## src/rtl/result_frame_accum.sv

```systemverilog
// Frame accumulator behind the 18-bit datapath stage.
// Buffers results in a small FIFO and emits per-frame signed sum and max.
module result_frame_accum #(
  parameter int DATA_W     = 18,
  parameter int FRAME_LEN  = 8,
  parameter int FIFO_DEPTH = 4,
  localparam int ACC_W     = DATA_W + $clog2(FRAME_LEN)
) (
  input  logic              clk,
  input  logic              rst_n,
  input  logic              flush,
  input  logic              in_valid,
  output logic              in_ready,
  input  logic [DATA_W-1:0] in_data,
  output logic              out_valid,
  input  logic              out_ready,
  output logic [ACC_W-1:0]  out_sum,
  output logic [DATA_W-1:0] out_max
);

  localparam int AW = $clog2(FIFO_DEPTH);
  localparam int PW = AW + 1;
  localparam int CW = $clog2(FRAME_LEN);

  typedef enum logic {ACCUM, HOLD} state_t;

  state_t            state_q, state_d;
  logic [DATA_W-1:0] mem [FIFO_DEPTH];
  logic [PW-1:0]     wr_ptr, rd_ptr;
  logic              alive_q;
  logic [CW-1:0]     count_q;
  logic [ACC_W-1:0]  acc_q;
  logic [DATA_W-1:0] max_q;

  logic              full, empty, push, pop, last, hs;
  logic [DATA_W-1:0] head, max_nxt;
  logic [ACC_W-1:0]  head_x;

  // Pointers carry one extra wrap bit to tell full from empty.
  assign full  = (wr_ptr[PW-1] != rd_ptr[PW-1]) &&
                 (wr_ptr[AW-1:0] == rd_ptr[AW-1:0]);
  assign empty = (wr_ptr == rd_ptr);

  assign in_ready = alive_q && !full && !flush;
  assign push     = in_valid && in_ready;
  assign hs       = out_valid && out_ready;

  assign head    = mem[rd_ptr[AW-1:0]];
  assign head_x  = {{(ACC_W-DATA_W){head[DATA_W-1]}}, head};
  assign last    = (count_q == CW'(FRAME_LEN-1));
  assign max_nxt = ((count_q == '0) || ($signed(head) > $signed(max_q)))
                   ? head : max_q;

  always_ff @(posedge clk or negedge rst_n) begin
    if (!rst_n) state_q <= ACCUM;
    else        state_q <= state_d;
  end

  always_comb begin
    state_d = state_q;
    if (flush) begin
      state_d = ACCUM;
    end else begin
      unique case (state_q)
        ACCUM: if (pop && last) state_d = HOLD;
        HOLD:  if (hs)          state_d = ACCUM;
        default: state_d = ACCUM;
      endcase
    end
  end

  always_comb begin
    pop = 1'b0;
    if (!flush && state_q == ACCUM && !empty) pop = 1'b1;
  end

  always_ff @(posedge clk or negedge rst_n) begin
    if (!rst_n) begin
      alive_q   <= 1'b0;
      wr_ptr    <= '0;
      rd_ptr    <= '0;
      count_q   <= '0;
      acc_q     <= '0;
      max_q     <= '0;
      out_valid <= 1'b0;
      out_sum   <= '0;
      out_max   <= '0;
      for (int i = 0; i < FIFO_DEPTH; i++) mem[i] <= '0;
    end else begin
      alive_q <= 1'b1;
      if (flush) begin
        wr_ptr    <= '0;
        rd_ptr    <= '0;
        count_q   <= '0;
        acc_q     <= '0;
        max_q     <= '0;
        out_valid <= 1'b0;
      end else begin
        if (push) begin
          mem[wr_ptr[AW-1:0]] <= in_data;
          wr_ptr <= wr_ptr + 1'b1;
        end
        if (pop) begin
          rd_ptr <= rd_ptr + 1'b1;
          if (last) begin
            out_sum   <= acc_q + head_x;
            out_max   <= max_nxt;
            out_valid <= 1'b1;
            acc_q     <= '0;
            count_q   <= '0;
          end else begin
            acc_q   <= acc_q + head_x;
            max_q   <= max_nxt;
            count_q <= count_q + 1'b1;
          end
        end
        if (state_q == HOLD && hs) out_valid <= 1'b0;
      end
    end
  end

endmodule

```

## config.mk

```make
export PLATFORM = asap7
export DESIGN_NAME = result_frame_accum
export DESIGN_NICKNAME = d
export VERILOG_FILES = /design/src/rtl/result_frame_accum.sv
export SDC_FILE = /design/constraint.sdc
export NUM_CORES = 1
export LEC_CHECK = 0
export ABC_CLOCK_PERIOD_IN_PS = 410
export BUFFER_PORTS_ARGS = -buffer_cell BUFx2_ASAP7_75t_R
export CORE_MARGIN = 2
export CORE_UTILIZATION = 30
export CORNER = BC
export CTS_CLUSTER_DIAMETER = 5
export CTS_CLUSTER_SIZE = 24
export DETAILED_ROUTE_END_ITERATION = 8
export PLACE_DENSITY = 0.53
export SETUP_SLACK_MARGIN = 10.0
export SLEW_MARGIN = 20
export SYNTH_ARGS = -nofsm -noshare
export SYNTH_HDL_FRONTEND = slang
export SYNTH_SLANG_ARGS = --single-unit
```

## constraint.sdc

```tcl
# times in ps, capacitances in fF
create_clock -name clk -period 410 [get_ports clk]
set_input_delay 61.5 -clock clk [delete_from_list [all_inputs] [get_ports clk]]
set_output_delay 61.5 -clock clk [all_outputs]
set_load 3 [all_outputs]
```

Word-level counts from Yosys, hierarchy flattened
Index checks and enable logic that the tools add are counted.
- add/subtract/negate cells: 4
- magnitude comparators: 4
- equality and inequality tests: 5
- mux-type cells: 29
- bitwise gates (word level): 4
- reduce and logical (&&, ||, !) cells: 23
- operators by type and width (cell ; number):
    $mux 18 ; 7
    $bwmux 72 ; 1
    $mux 21 ; 3
    $bmux 18 s2 ; 1
    $demux 18 s2 ; 1
    $add 21x21->21 ; 1
    $mux 3 ; 7
    $gt 18x18->1 ; 1
    $logic_and 1x1->1 ; 10
    $add 3x1->3 const B ; 3
    $mux 1 ; 8
    $ge 3x3->1 const B ; 2
    $not 2->3 ; 2
    $reduce_and 2->1 ; 3
    $reduce_bool 3->1 ; 2
    $reduce_bool 2->1 ; 2
    $eq 3x3->1 ; 1
    $eq 3x3->1 const B ; 1
    $logic_not 1->1 ; 3
    $logic_not 3->1 ; 1
    $lt 3x1->1 const B ; 1
    $reduce_and 3->1 ; 1
    $eq 2x2->1 ; 1
    $ne 2x2->1 const B ; 1
    4 further kinds ; 5
- register bits after elaboration: 162
- logic and storage cells: 83

Longest topological paths before layout
Gate-level depths: netlist (run 1).
- depth in word-level cells: 10
- gate-level depth with buffers: 15
- depth with buffers taken out: 13

Least setup slack after synthesis (run 1)
Ideal clock, no wire load.
- kind: reg-to-reg
- from: register rd_ptr[1]
- to: register out_sum[16]
- library setup time: 14.7 ps
- arrival time: 372.9 ps
- data required time: 395.3 ps
- path slack: 22.5 ps
- stages on the path, launching flop included: 16
- period minus slack after synthesis: 387.5 ps
- path through: DFFASRHQNx1 -> BUFx4f -> BUFx4f -> AND2x2 -> AO211x2 -> AO21x1 -> FAx1 -> INVx1 -> AO21x1 -> OA211x2 -> OR5x1 -> AO221x1 -> AND3x1 -> OA21x2 -> XNOR2x2 -> OA21x2
- word-level cells in the longest chain between the ends: 5
- elaborated cells on any way between the ends: 10
- those cells by class: add/sub (1); eq/ne (1); mux (4); bitwise (1); reduce/logical (3)
- ends and longest elaborated chain (item ; RTL line ; RTL):
    start, declared ; 29 ; logic [PW-1:0] wr_ptr, rd_ptr;
    start signal, assigned ; 104 ; rd_ptr <= rd_ptr + 1'b1;
    $not 2->3 (not written as such) or $eq 3x3->1 (tied branches) ; 48, 42 ;
    $bmux 18 s2 or $logic_not 1->1 (tied branches) ; 48, 74 ;
    $mux 18 (not written as such) or $logic_and 1x1->1 (tied branches) ; 48, 74 ;
    $mux 18 (not written as such) or $mux 1 (tied branches) ; 48, 74 ;
    $add 21x21->21 or $reduce_and 3->1 (tied branches) ; - ;
    end signal, assigned ; 106 ; out_sum <= acc_q + head_x;
    end, declared ; 17 ; output logic [ACC_W-1:0] out_sum,
Parallel ways exist; a longest one is shown, timed or not. The select of a mux whose other input is x is not followed.
A chain may end at the register's enable or synchronous reset.

Final worst setup path (run 1)
- from: register rd_ptr[1]
- to: register out_max[13]
- word-level cells in the longest chain between the ends: 7
- elaborated cells on any way between the ends: 12
- those cells by class: order compare (1); eq/ne (1); mux (5); bitwise (1); reduce/logical (4)
- ends and longest elaborated chain (item ; RTL line ; RTL):
    $not 2->3 (not written as such) ; 48 ; assign head = mem[rd_ptr[AW-1:0]];
    $bmux 18 s2 ; 48 ;
    $mux 18 (not written as such) (2 in a row) ; 48 ;
    $gt 18x18->1 ; 51 ; assign max_nxt = ((count_q == '0) || ($signed(head) > $signed(max_q)))
    $logic_or 1x1->1 ; 51 ;
    $mux 18 ; 52 ; ? head : max_q;
    end signal, assigned ; 107 ; out_max <= max_nxt;
    end, declared ; 18 ; output logic [DATA_W-1:0] out_max
Parallel ways exist; a longest one is shown, timed or not. The select of a mux whose other input is x is not followed.

==> out/summary.txt, run 1 <==
status: finished, violations left
failing checks: hold timing
Antenna Violating Nets Remaining: 0
drt via density: 7.05
setup_tns: 0 ps
Ports: 64
Crit. End Element: flip-flop
synthesis-to-finish area growth: 15.1%
routed via count: 9900
WL final: 3240 µm
Initial Utilization: 30.4%
largest net degree at the start of global routing: 74
Die Span Y: 26.1 µm
drt wl/cell: 2.31 µm
final hold slack: -1.47 ps
cell count after synthesis: 1014
clock share of power: 21.3%
CP Launch Type: flip-flop
number of I/O port buffers: 63
crit-path max cell delay: 43 ps
Final min period: 394 ps
Combinational Power Share: 56.5%
Max-Cap Viols: 0
DRT Pass-1 Iters: 4
worst reg-to-reg setup slack: 16 ps
R2R depth: 12
Post-Syn Area per Cell: 0.144 µm²
most used flip-flop cell after synthesis: DFFASRHQNx1
sequential area share after synthesis: 41.9%
Switching Fraction: 40.6%
synthesis-stage register bit count: 162
share of cells above drive strength 1: 34.3%
WS Path Type: reg -> reg
Switching Power: 1.37 mW
Core Box Area: 482 µm²
fillers: 2310
htree depth: 4
Syn. warnings: 1
post-synthesis async set-or-reset flop share: 100%
CP Cell Sequence: BUFx6f -> BUFx6f -> OA211x2 -> OR2x2 -> XNOR2x2 -> AND4x1 -> AND3x1 -> AO32x1 -> AOI211x1 -> BUFx3 -> OR3x1 -> OA211x2
n_diodes: 0
Buf/Inv on CP: 3
LEAKAGE: 93.1 nW
clock buffer depth: 2
PostCTS Resize Cnt: 0
Overall Power: 3.36 mW
Achievable Freq: 2540 MHz
First DRT Iteration DRCs: 263
cell area power density: 20000 nW/µm²
Final HPWL DP: 2410 µm
# rows: 81
drc violations: 0
Finish-stage setup viols: 0
Slew Limit Fails: 0
postcts setup bufs: 0
cts hold-fix bufs: 0
final core utilization: 35.0%
worst-skew pair later-pin latency: 67 ps
crit path DAT: 447 ps
Cell Int Power: 2.00 mW
CP Max Fanout: 48
RSZ-0062 raised after global routing: false
Flop pwr share: 22.2%
Slew @ Worst Pin: 145 ps
Tot GR Track Use: 5.79%
global route total overflow: 0
CP delay by family, top: compound AO/OA/AOI/OAI gates
final hold viol count: 1
Max VDD drop: 5.07 mV
vias in the first global route: 8609
Worst Path Required: 463 ps
Slowest cell on crit path: OA211x2
Final Wtd Congestion: 0.572
clk_skew: 12.2 ps
CTS Sinks: 162
post-synthesis cell type count: 48
CTS buffer count: 17
DIE WIDTH: 26.1 µm
origin of the critical flop-to-flop path: rd_ptr[1]
Max-slew headroom: 54.8%
CTS tree: built
Root Buffer: BUFx8
reg-to-reg endpoint: out_max[13]
die area: 681 µm²
post-synthesis cell area: 146 µm²
first-pass GRT wire length: 4970 µm
Worst-path clk slew: 10 ps
final net count: 1253
Hold/Removal Path Class: in -> async
Final Cycle Share: 96.0%
## cell families (layout without fill, tap and decap cells)
| group | after synthesis | after routing | synth area share (%) |
|---|---|---|---|
| DFF | 162 | 162 | 41.9 |
| buffers and inverters | 168 | 234 | 6.56 |
| other | 1 | 163 | 0.0299 |
| xor gates and xnor gates | 52 | 52 | 5.71 |
| adders and majority gates | 16 | 16 | 1.48 |
| AOI/OAI and AO/OA | 286 | 286 | 23.9 |
| and+or+nand+nor | 329 | 329 | 20.4 |
## area by class of cell
| type | count | area (µm²) | share of cell area, % |
|---|---|---|---|
| Clock buffer | 22 | 6.09 | 3.62 |
| Inverter | 108 | 4.75 | 2.82 |
| Clock inverter | 10 | 0.889 | 0.528 |
| Multi-Input combinational cell | 683 | 75.3 | 44.7 |
| Tie cell | 163 | 7.13 | 4.23 |
| Sequential cell | 162 | 61.4 | 36.5 |
| Tap cell | 162 | 4.72 | 2.80 |
| Timing Repair Buffer | 94 | 8.14 | 4.83 |
## routing by layer
layer | track usage, % | vias to the layer above | wire length, µm | part of all wire (%)
M1 | - | 3719 | - | -
M2 | 14.7 | 5772 | 1500 | 46
M3 | 10.6 | 353 | 1480 | 45
M4 | 1.71 | 54 | 198 | 6.1
M5 | 1.44 | 2 | 69 | 2.1
M6 | 0 | 0 | 0 | 0
M7 | 0 | - | 0 | 0
## worst register-to-register path, stage delays in order (launching register included)
cell and delay [ps]:
DFFASRHQNx1 42, BUFx6f 18, BUFx6f 20, OA211x2 68, OR2x2 27, XNOR2x2 28, AND4x1 32, AND3x1 21
AO32x1 23, AOI211x1 13, BUFx3 34, OR3x1 28, OA211x2 27
## worst max-delay path by stage
stage | cells after the start | start | end | slack (ps)
after global placement | 12 | rd_ptr[1] | out_max[13] | 23
after floorplan | 15 | rd_ptr[1] | out_sum[16] | 22
after detailed placement | 12 | rd_ptr[1] | out_max[15] | 19
after global routing | 12 | rd_ptr[0] | out_max[11] | 12
after CTS | 12 | rd_ptr[1] | out_max[5] | 10
final | 12 | rd_ptr[1] | out_max[13] | 16
## state kept, by name, indices dropped and copies added (netlist names)
signal / flops
out_max: 18
state_q: 1
out_sum: 21
count_q: 3
out_valid: 1
mem: 72
acc_q: 21
wr_ptr: 3
max_q: 18
alive_q: 1
rd_ptr: 3
## cells in the mapped netlist, drive strengths merged, types with 10 or more instances
cell	n	area, µm²
AND2	48	4.20
AO21	53	4.65
AO211	20	4.67
OA211	39	4.55
AND3	21	1.84
OAI21	11	1.28
OR3	51	4.48
BUF	60	4.86
DFFASRHQN	162	61.4
MAJ	15	1.97
OR2	26	2.27
INV	108	4.75
OAI22	16	2.33
NAND2	108	9.51
OA21	86	8.78
AOI21	10	1.17
NOR2	52	4.61
XNOR2	45	7.23
AO32	22	2.57
## cell usage in the layout (no fill, tap or decap), types with 6 or more instances in the layout
master / count
OR3x1: 50
TIEHIx1: 163
AOI211x1: 7
NAND2x1: 107
MAJx2: 15
NOR2x1: 51
BUFx3: 21
OR2x2: 26
AO32x1: 22
NAND3x1: 6
AOI21x1: 10
OAI21x1: 11
BUFx2: 64
AND3x1: 21
OA211x2: 39
OAI22x1: 16
AND2x2: 48
XOR2x2: 7
BUFx16f: 17
AO21x1: 52
INVx1: 107
OA21x2: 86
DFFASRHQNx1: 162
AO211x2: 20
BUFx6f: 10
XNOR2x2: 44
## per-stage QoR
step | hold WS [ps] | setup slack (ps) | instances | cell area, µm²
final | -1.47 | 16.2 | 1404 | 168
after global routing | 1.29 | 11.8 | 1404 | 168
after CTS | 11.8 | 10.0 | 1398 | 168
after detailed placement | 38.9 | 18.9 | 1366 | 161
after global placement | 38.5 | 23.2 | 1366 | 161
after floorplan | 37.4 | 22.5 | 1176 | 153
## power groups by stage
stage	Clock, mW	Combinational (mW)	Sequential (mW)
5_1_grt	0.748	1.98	0.754
2_1_floorplan	0	1.70	0.727
4_1_cts	0.724	1.88	0.752
3_3_place_gp	0	1.88	0.762
6_report	0.716	1.90	0.747
3_5_place_dp	0	1.88	0.762
No activity file was read; power rests on OpenSTA's default activity.
==> run 2, diff against run 1 <==
--- a/config.mk
+++ b/config.mk
@@ -13,7 +13,7 @@
 export CTS_CLUSTER_DIAMETER = 5
 export CTS_CLUSTER_SIZE = 24
 export DETAILED_ROUTE_END_ITERATION = 8
-export PLACE_DENSITY = 0.53
+export PLACE_DENSITY = 0.45
 export SETUP_SLACK_MARGIN = 10.0
 export SLEW_MARGIN = 20
 export SYNTH_ARGS = -nofsm -noshare
==> out/summary.txt, run 2 (synthesis results as in run 1) <==
Core Box Area: 482 µm² (unchanged)
Register Area: 61.4 µm² (unchanged)
largest net degree at the start of global routing: 77 (was 74)
R2R depth: 13 (was 12)
Ports: 64 (unchanged)
final hold viol count: 0 (was 1)
Flop pwr share: 21.9% (was 22.2%)
Worst Setup Slack post-DPL: 19.1 ps (was 18.9 ps)
Combinational Power Share: 56.0% (was 56.5%)
Tot GR Track Use: 6.22% (was 5.79%)
most common cell after layout, fill and taps aside: TIEHIx1 (unchanged)
Largest regs: mem: 72 flops, acc_q: 21 flops, out_sum: 21 flops (unchanged)
Crit. End Element: flip-flop (unchanged)
Buf/Inv on CP: 3 (unchanged)
first-pass GRT wire length: 5190 µm (was 4970 µm)
CTS tree: built (unchanged)
Initial Utilization: 30.4% (unchanged)
status: completed (was finished, violations left)
Max-slew headroom: 53.2% (was 54.8%)
Finish-stage setup viols: 0 (unchanged)
Worst path depth: 13 (was 12)
worst setup margin: 15.9 ps (was 16.2 ps)
clock share of power: 22.0% (was 21.3%)
worst-skew pair later-pin latency: 66 ps (was 67 ps)
number of I/O port buffers: 63 (unchanged)
max reg flops: 72 (unchanged)
Final Cycle Share: 96.1% (was 96.0%)
htree depth: 4 (unchanged)
largest reg by FF count: mem (unchanged)
routed via count: 9932 (was 9900)
Max VDD drop: 6.80 mV (was 5.07 mV)
Slowest cell on crit path: DFFASRHQNx1 (was OA211x2)
Die Span Y: 26.1 µm (unchanged)
Root Buffer: BUFx8 (unchanged)
drt wl/cell: 2.46 µm (was 2.31 µm)
Switching Fraction: 40.9% (was 40.6%)
CP Launch Type: flip-flop (unchanged)
die area: 681 µm² (unchanged)
most frequent cells in the layout: TIEHIx1 (163), DFFASRHQNx1 (162), INVx1 (107), NAND2x1 (107), OA21x2 (86) (unchanged)
drc violations: 0 (unchanged)
Global Route M2 Usage: 15.5% (was 14.7%)
RSZ-0062 raised after global routing: false (unchanged)
setup_tns: 0 ps (unchanged)
Worst-path clk slew: 11 ps (was 10 ps)
busiest grt layer: M2 (unchanged)
vias in the first global route: 8724 (was 8609)
fillers: 2372 (was 2310)
n_diodes: 0 (unchanged)
CTS Sinks: 162 (unchanged)
CTS buffer count: 17 (unchanged)
CP Max Fanout: 50 (was 48)
CP Cell Sequence: BUFx6f -> BUFx6f -> AND2x2 -> AO211x2 -> AND2x2 -> XNOR2x2 -> OA211x2 -> NAND3x1 -> AND5x1 -> AOI211x1 -> BUFx4f -> OR3x1 -> OA211x2 (was BUFx6f -> BUFx6f -> OA211x2 -> OR2x2 -> XNOR2x2 -> AND4x1 -> AND3x1 -> AO32x1 -> AOI211x1 -> BUFx3 -> OR3x1 -> OA211x2)
First DRT Iteration DRCs: 242 (was 263)
clk_skew: 8.03 ps (was 12.2 ps)
worst reg-to-reg setup slack: 16 ps (about the same)
WS Path Type: reg -> reg (unchanged)
Achievable Freq: 2540 MHz (about the same)
synthesis-to-finish area growth: 15.6% (was 15.1%)
Worst Path Required: 465 ps (was 463 ps)
M3 GRT Util: 11.4% (was 10.6%)
origin of the critical flop-to-flop path: rd_ptr[1] (unchanged)
Cell Int Power: 2.01 mW (was 2.00 mW)
Hold/Removal Path Class: in -> async (unchanged)
Final Wtd Congestion: 0.592 (was 0.572)
Final min period: 394 ps (about the same)
cts hold-fix bufs: 0 (unchanged)
final net count: 1255 (was 1253)
CP Launch Point: rd_ptr[1] (unchanged)
global route total overflow: 0 (unchanged)
Antenna Violating Nets Remaining: 0 (unchanged)
Final HPWL DP: 2540 µm (was 2410 µm)
# rows: 81 (unchanged)
LEAKAGE: 93.2 nW (was 93.1 nW)
reg-to-reg endpoint: out_max[11] (was out_max[13])
Max-Cap Viols: 0 (unchanged)
DRT Pass-1 Iters: 4 (unchanged)
M4 GRT Util: 2.02% (was 1.71%)
DIE WIDTH: 26.1 µm (unchanged)
Slew @ Worst Pin: 150 ps (was 145 ps)
clock buffer depth: 2 (unchanged)
Switching Power: 1.39 mW (was 1.37 mW)
drt via density: 7.06 (was 7.05)
multi-input gate area in the final layout: 75.3 µm² (unchanged)
WL final: 3450 µm (was 3240 µm)
crit path DAT: 449 ps (was 447 ps)
cell area power density: 20100 nW/µm² (was 20000 nW/µm²)
CP delay by family, top: simple AND/OR/NAND/NOR gates (was compound AO/OA/AOI/OAI gates)
share of cells above drive strength 1: 34.4% (was 34.3%)
Slew Limit Fails: 0 (unchanged)
crit-path max cell delay: 42 ps (was 43 ps)
critical path capture point: out_max[11] (was out_max[13])
-- run 2: cell types whose count changed in the layout (fill, tap and decap cells not counted), sizes merged --
| cell | previous run | this run |
|---|---|---|
| CKINVDC | 0 | 2 |
| INV | 118 | 117 |
| BUF | 116 | 117 |
-- run 2: worst min path at each step --
stage | startpoint | to | slack (ps)
2_1_floorplan | acc_q[11] | acc_q[11] | 37
5_1_grt | rst_n | mem[68] | 7
4_1_cts | in_data[0] | mem[0] | 7
3_3_place_gp | acc_q[11] | acc_q[11] | 39
6_report | rst_n | mem[37] | 10
3_5_place_dp | acc_q[11] | acc_q[11] | 39
-- run 2: layout make-up --
class / instances / share of cell area (%)
multi-input cells: 683 / 44.5
repair buffers: 96 / 4.83
clock buffers: 21 / 3.65
clock inverters: 11 / 0.888
tie cells: 163 / 4.21
well taps: 162 / 2.79
flip-flops and latches: 162 / 36.3
inverters: 108 / 2.81
-- run 2: power by group through the flow --
stage	sequential, mW	combinational [mW]	clock [mW]
global route	0.754	1.99	0.784
finish	0.745	1.90	0.748
floorplan	0.727	1.70	0
global placement	0.764	1.89	0
detailed placement	0.763	1.89	0
CTS	0.750	1.91	0.760
-- run 2: per-stage QoR --
stage          hold WS (ps)  std cells  instance area [µm²]  utilization, %  power, mW
6_report               9.72       1406                  169            35.1       3.40
3_3_place_gp           38.8       1369                  161            33.4       2.66
2_1_floorplan          37.4       1176                  153               -       2.43
4_1_cts                6.81       1403                  169            35.0       3.42
3_5_place_dp           39.5       1369                  161            33.4       2.66
5_1_grt                7.46       1406                  169            35.1       3.53
-- run 2: worst reg2reg max path: cells and delay by family, from the launching register on --
family / cells / stage delay [ps]
and+or+nand+nor: 5 / 154
AOI/OAI and AO/OA: 4 / 93
buffers and inverters: 3 / 68
DFF: 1 / 42
xor gates and xnor gates: 1 / 27
-- run 2: timing repair --
action                     4_1_cts  5_1_grt
hold endpoints to repair         0        0
gates resized for setup          0        1
setup endpoints to repair       12       41
setup buffers                    2        2
pin swaps                        0        1
-- run 2: metal layers --
layer / routed length [µm] / part of all wire (%)
M7: 0 / 0
M6: 0 / 0
M3: 1580 / 46
M4: 204 / 5.9
M5: 81 / 2.3
M2: 1580 / 46
==> run 3, diff against run 2 <==
--- a/config.mk
+++ b/config.mk
@@ -5,7 +5,7 @@
 export SDC_FILE = /design/constraint.sdc
 export NUM_CORES = 1
 export LEC_CHECK = 0
-export ABC_CLOCK_PERIOD_IN_PS = 410
+export ABC_CLOCK_PERIOD_IN_PS = 325
 export BUFFER_PORTS_ARGS = -buffer_cell BUFx2_ASAP7_75t_R
 export CORE_MARGIN = 2
 export CORE_UTILIZATION = 30
@@ -13,7 +13,7 @@
 export CTS_CLUSTER_DIAMETER = 5
 export CTS_CLUSTER_SIZE = 24
 export DETAILED_ROUTE_END_ITERATION = 8
-export PLACE_DENSITY = 0.45
+export PLACE_DENSITY = 0.47
 export SETUP_SLACK_MARGIN = 10.0
 export SLEW_MARGIN = 20
 export SYNTH_ARGS = -nofsm -noshare
==> constraint.sdc (replaced) <==
# times in ps, capacitances in fF
create_clock -name clk -period 325 [get_ports clk]
set_input_delay 48.75 -clock clk [delete_from_list [all_inputs] [get_ports clk]]
set_output_delay 48.75 -clock clk [all_outputs]
set_load 3 [all_outputs]
==> out/summary.txt, run 3 (synthesis results as in run 1) <==
status: finished, violations left (was completed)
failing checks: setup timing
Tot GR Track Use: 6.47% (was 6.22%)
DIE WIDTH: 26.1 µm (unchanged)
most common cell after layout, fill and taps aside: TIEHIx1 (unchanged)
share of cells above drive strength 1: 40.7% (was 34.4%)
Final min period: 347 ps (was 394 ps)
largest reg by FF count: mem (unchanged)
vias in the first global route: 9377 (was 8724)
Switching Power: 1.87 mW (was 1.39 mW)
CP Max Fanout: 7 (was 50)
synthesis-to-finish area growth: 23.4% (was 15.6%)
Slew Limit Fails: 0 (unchanged)
final core utilization: 37.5% (was 35.1%)
Slew @ Worst Pin: 241 ps (was 150 ps)
worst setup margin: -22.3 ps (was 15.9 ps)
global route total overflow: 0 (unchanged)
M2 wire length: 1580 µm (about the same)
Cell Int Power: 2.92 mW (was 2.01 mW)
CTS tree: built (unchanged)
Finish-stage setup viols: 49 (was 0)
htree depth: 4 (unchanged)
Die Span Y: 26.1 µm (unchanged)
DRT Pass-1 Iters: 3 (was 4)
RSZ-0062 raised after global routing: true (was false)
WL final: 3630 µm (was 3450 µm)
Achievable Freq: 2880 MHz (was 2540 MHz)
CTS buffer count: 17 (unchanged)
Max-Cap Viols: 0 (unchanged)
multi-input gate area in the final layout: 76.8 µm² (was 75.3 µm²)
drt wl/cell: 2.40 µm (was 2.46 µm)
CP Launch Type: flip-flop (unchanged)
clock buffer depth: 2 (unchanged)
Worst-path clk slew: 12 ps (was 11 ps)
Initial Utilization: 30.4% (unchanged)
First DRT Iteration DRCs: 170 (was 242)
WL M3: 1750 µm (was 1580 µm)
Max-slew headroom: 24.7% (was 53.2%)
Final Wtd Congestion: 0.591 (was 0.592)
clk_skew: 5.91 ps (was 8.03 ps)
first-pass GRT wire length: 5410 µm (was 5190 µm)
Ports: 64 (unchanged)
die area: 681 µm² (unchanged)
Antenna Violating Nets Remaining: 0 (unchanged)
routed via count: 10.5k (was 9932)
Hold/Removal Path Class: in -> reg (was in -> async)
max reg flops: 72 (unchanged)
# rows: 81 (unchanged)
Flop pwr share: 19.7% (was 21.9%)
most frequent cells in the layout: TIEHIx1 (163), DFFASRHQNx1 (162), BUFx3 (109) (was TIEHIx1 (163), DFFASRHQNx1 (162), INVx1 (107), NAND2x1 (107), OA21x2 (86))
Switching Fraction: 39.1% (was 40.9%)
worst-skew pair later-pin latency: 63 ps (was 66 ps)
Register Area: 61.4 µm² (unchanged)
number of I/O port buffers: 63 (unchanged)
cell area power density: 26500 nW/µm² (was 20100 nW/µm²)
Final Cycle Share: 107% (was 96.1%)
Max VDD drop: 14.0 mV (was 6.80 mV)
WS Path Type: reg -> reg (unchanged)
Root Buffer: BUFx8 (unchanged)
Routed M4 length: 202 µm (was 204 µm)
Worst Path Required: 372 ps (was 465 ps)
drc violations: 0 (unchanged)
clock share of power: 19.7% (was 22.0%)
Core Box Area: 482 µm² (unchanged)
drt via density: 6.90 (was 7.06)
n_diodes: 0 (unchanged)
final net count: 1363 (was 1255)
Combinational Power Share: 60.6% (was 56.0%)
Crit. End Element: flip-flop (unchanged)
final hold viol count: 0 (unchanged)
fillers: 2437 (was 2372)
largest net degree at the start of global routing: 66 (was 77)
crit path DAT: 394 ps (was 449 ps)
Largest regs: mem: 72 flops, acc_q: 21 flops, out_sum: 21 flops (unchanged)
CTS Sinks: 162 (unchanged)
LEAKAGE: 106 nW (was 93.2 nW)
Worst Setup Slack post-DPL: -20.1 ps (was 19.1 ps)
Final HPWL DP: 2720 µm (was 2540 µm)
[run 3: changes by cell type in the layout (fill, tap and decap cells not counted), moves of 3 or more]
cell / previous run / this run
AO21x1: 52 / 49
NOR2x1: 51 / 47
BUFx12f: 0 / 3
BUFx2: 62 / 68
AO21x2: 1 / 4
BUFx3: 25 / 109
AND2x2: 48 / 42
AND2x4: 0 / 6
OR3x2: 1 / 4
BUFx6f: 7 / 17
NOR2x2: 1 / 5
[run 3: stage by stage]
stage | area (µm²) | total power [mW] | setup TNS [ps] | hold WS, ps | std cells
2_1_floorplan | 154 | 3.09 | -705 | 31.8 | 1176
3_5_place_dp | 170 | 3.73 | -729 | 38.7 | 1458
5_1_grt | 181 | 4.96 | -1162 | 0.278 | 1514
3_3_place_gp | 170 | 3.72 | -697 | 38.9 | 1458
4_1_cts | 178 | 4.74 | -596 | 0.0122 | 1502
6_report | 181 | 4.79 | -643 | 2.63 | 1514
[run 3: worst paths after layout]
| path | start | endpoint | slack (ps) | cells after the start |
|---|---|---|---|---|
| max | rd_ptr[1] | out_sum[16] | -22 | 14 |
| min in group asynchronous | rst_n | out_sum[18] | 10 | 2 |
| min reg2reg | acc_q[11] | acc_q[11] | 39 | 1 |
| min | in_data[9] | mem[9] | 3 | 2 |
| max in group asynchronous | rst_n | mem[2] | 177 | 3 |
| max reg2reg | rd_ptr[1] | out_sum[16] | -22 | 14 |
[run 3: timing repair]
action                     in CTS  in global routing
hold buffers                    3                  4
setup buffers                   5                  7
pin swaps                       8                 24
gates resized for setup        10                 33
hold endpoints to repair        7                 10
setup endpoints to repair      60                104
cloned                          4                  2
[run 3: worst max-delay path, stage by stage (launching register included)]
cell and delay [ps]:
DFFASRHQNx1 45, BUFx6f 21, AND2x2 16, AO211x2 18, AND2x4 16, FAx1 21
INVx1 13, AO21x1 17, OA211x2 26, OR5x1 29, AO221x1 28, AND3x4 22
OA21x2 21, XNOR2x2 21, OA21x2 14
[run 3: final cells by class]
| cell class | instances | share of cell area, % |
|---|---|---|
| sequential | 162 | 34.0 |
| timing repair buffer | 201 | 10.1 |
| clock inverter | 11 | 0.694 |
| tap | 162 | 2.61 |
| inverter | 108 | 2.65 |
| clock buffer | 21 | 3.45 |
| tie | 163 | 3.95 |
| multi-input combinational | 686 | 42.5 |
[run 3: layer usage]
| metal | vias to the layer above | share of wire [%] | track usage (%) |
|---|---|---|---|
| M3 | 362 | 48 | 12.7 |
| M4 | 63 | 5.6 | 1.80 |
| M6 | 0 | 0 | 0 |
| M7 | - | 0 | 0 |
| M5 | 2 | 2.5 | 1.81 |
| M1 | 3945 | - | - |
| M2 | 6081 | 44 | 15.3 |
[run 3: power groups by stage]
stage                     registers [mW]  logic [mW]  clock network (mW)
final                              0.942        2.90               0.944
after global routing               0.951        3.03               0.984
after global placement             0.954        2.77                   0
after CTS                          0.942        2.84               0.959
after detailed placement           0.953        2.77                   0
after floorplan                    0.918        2.17                   0
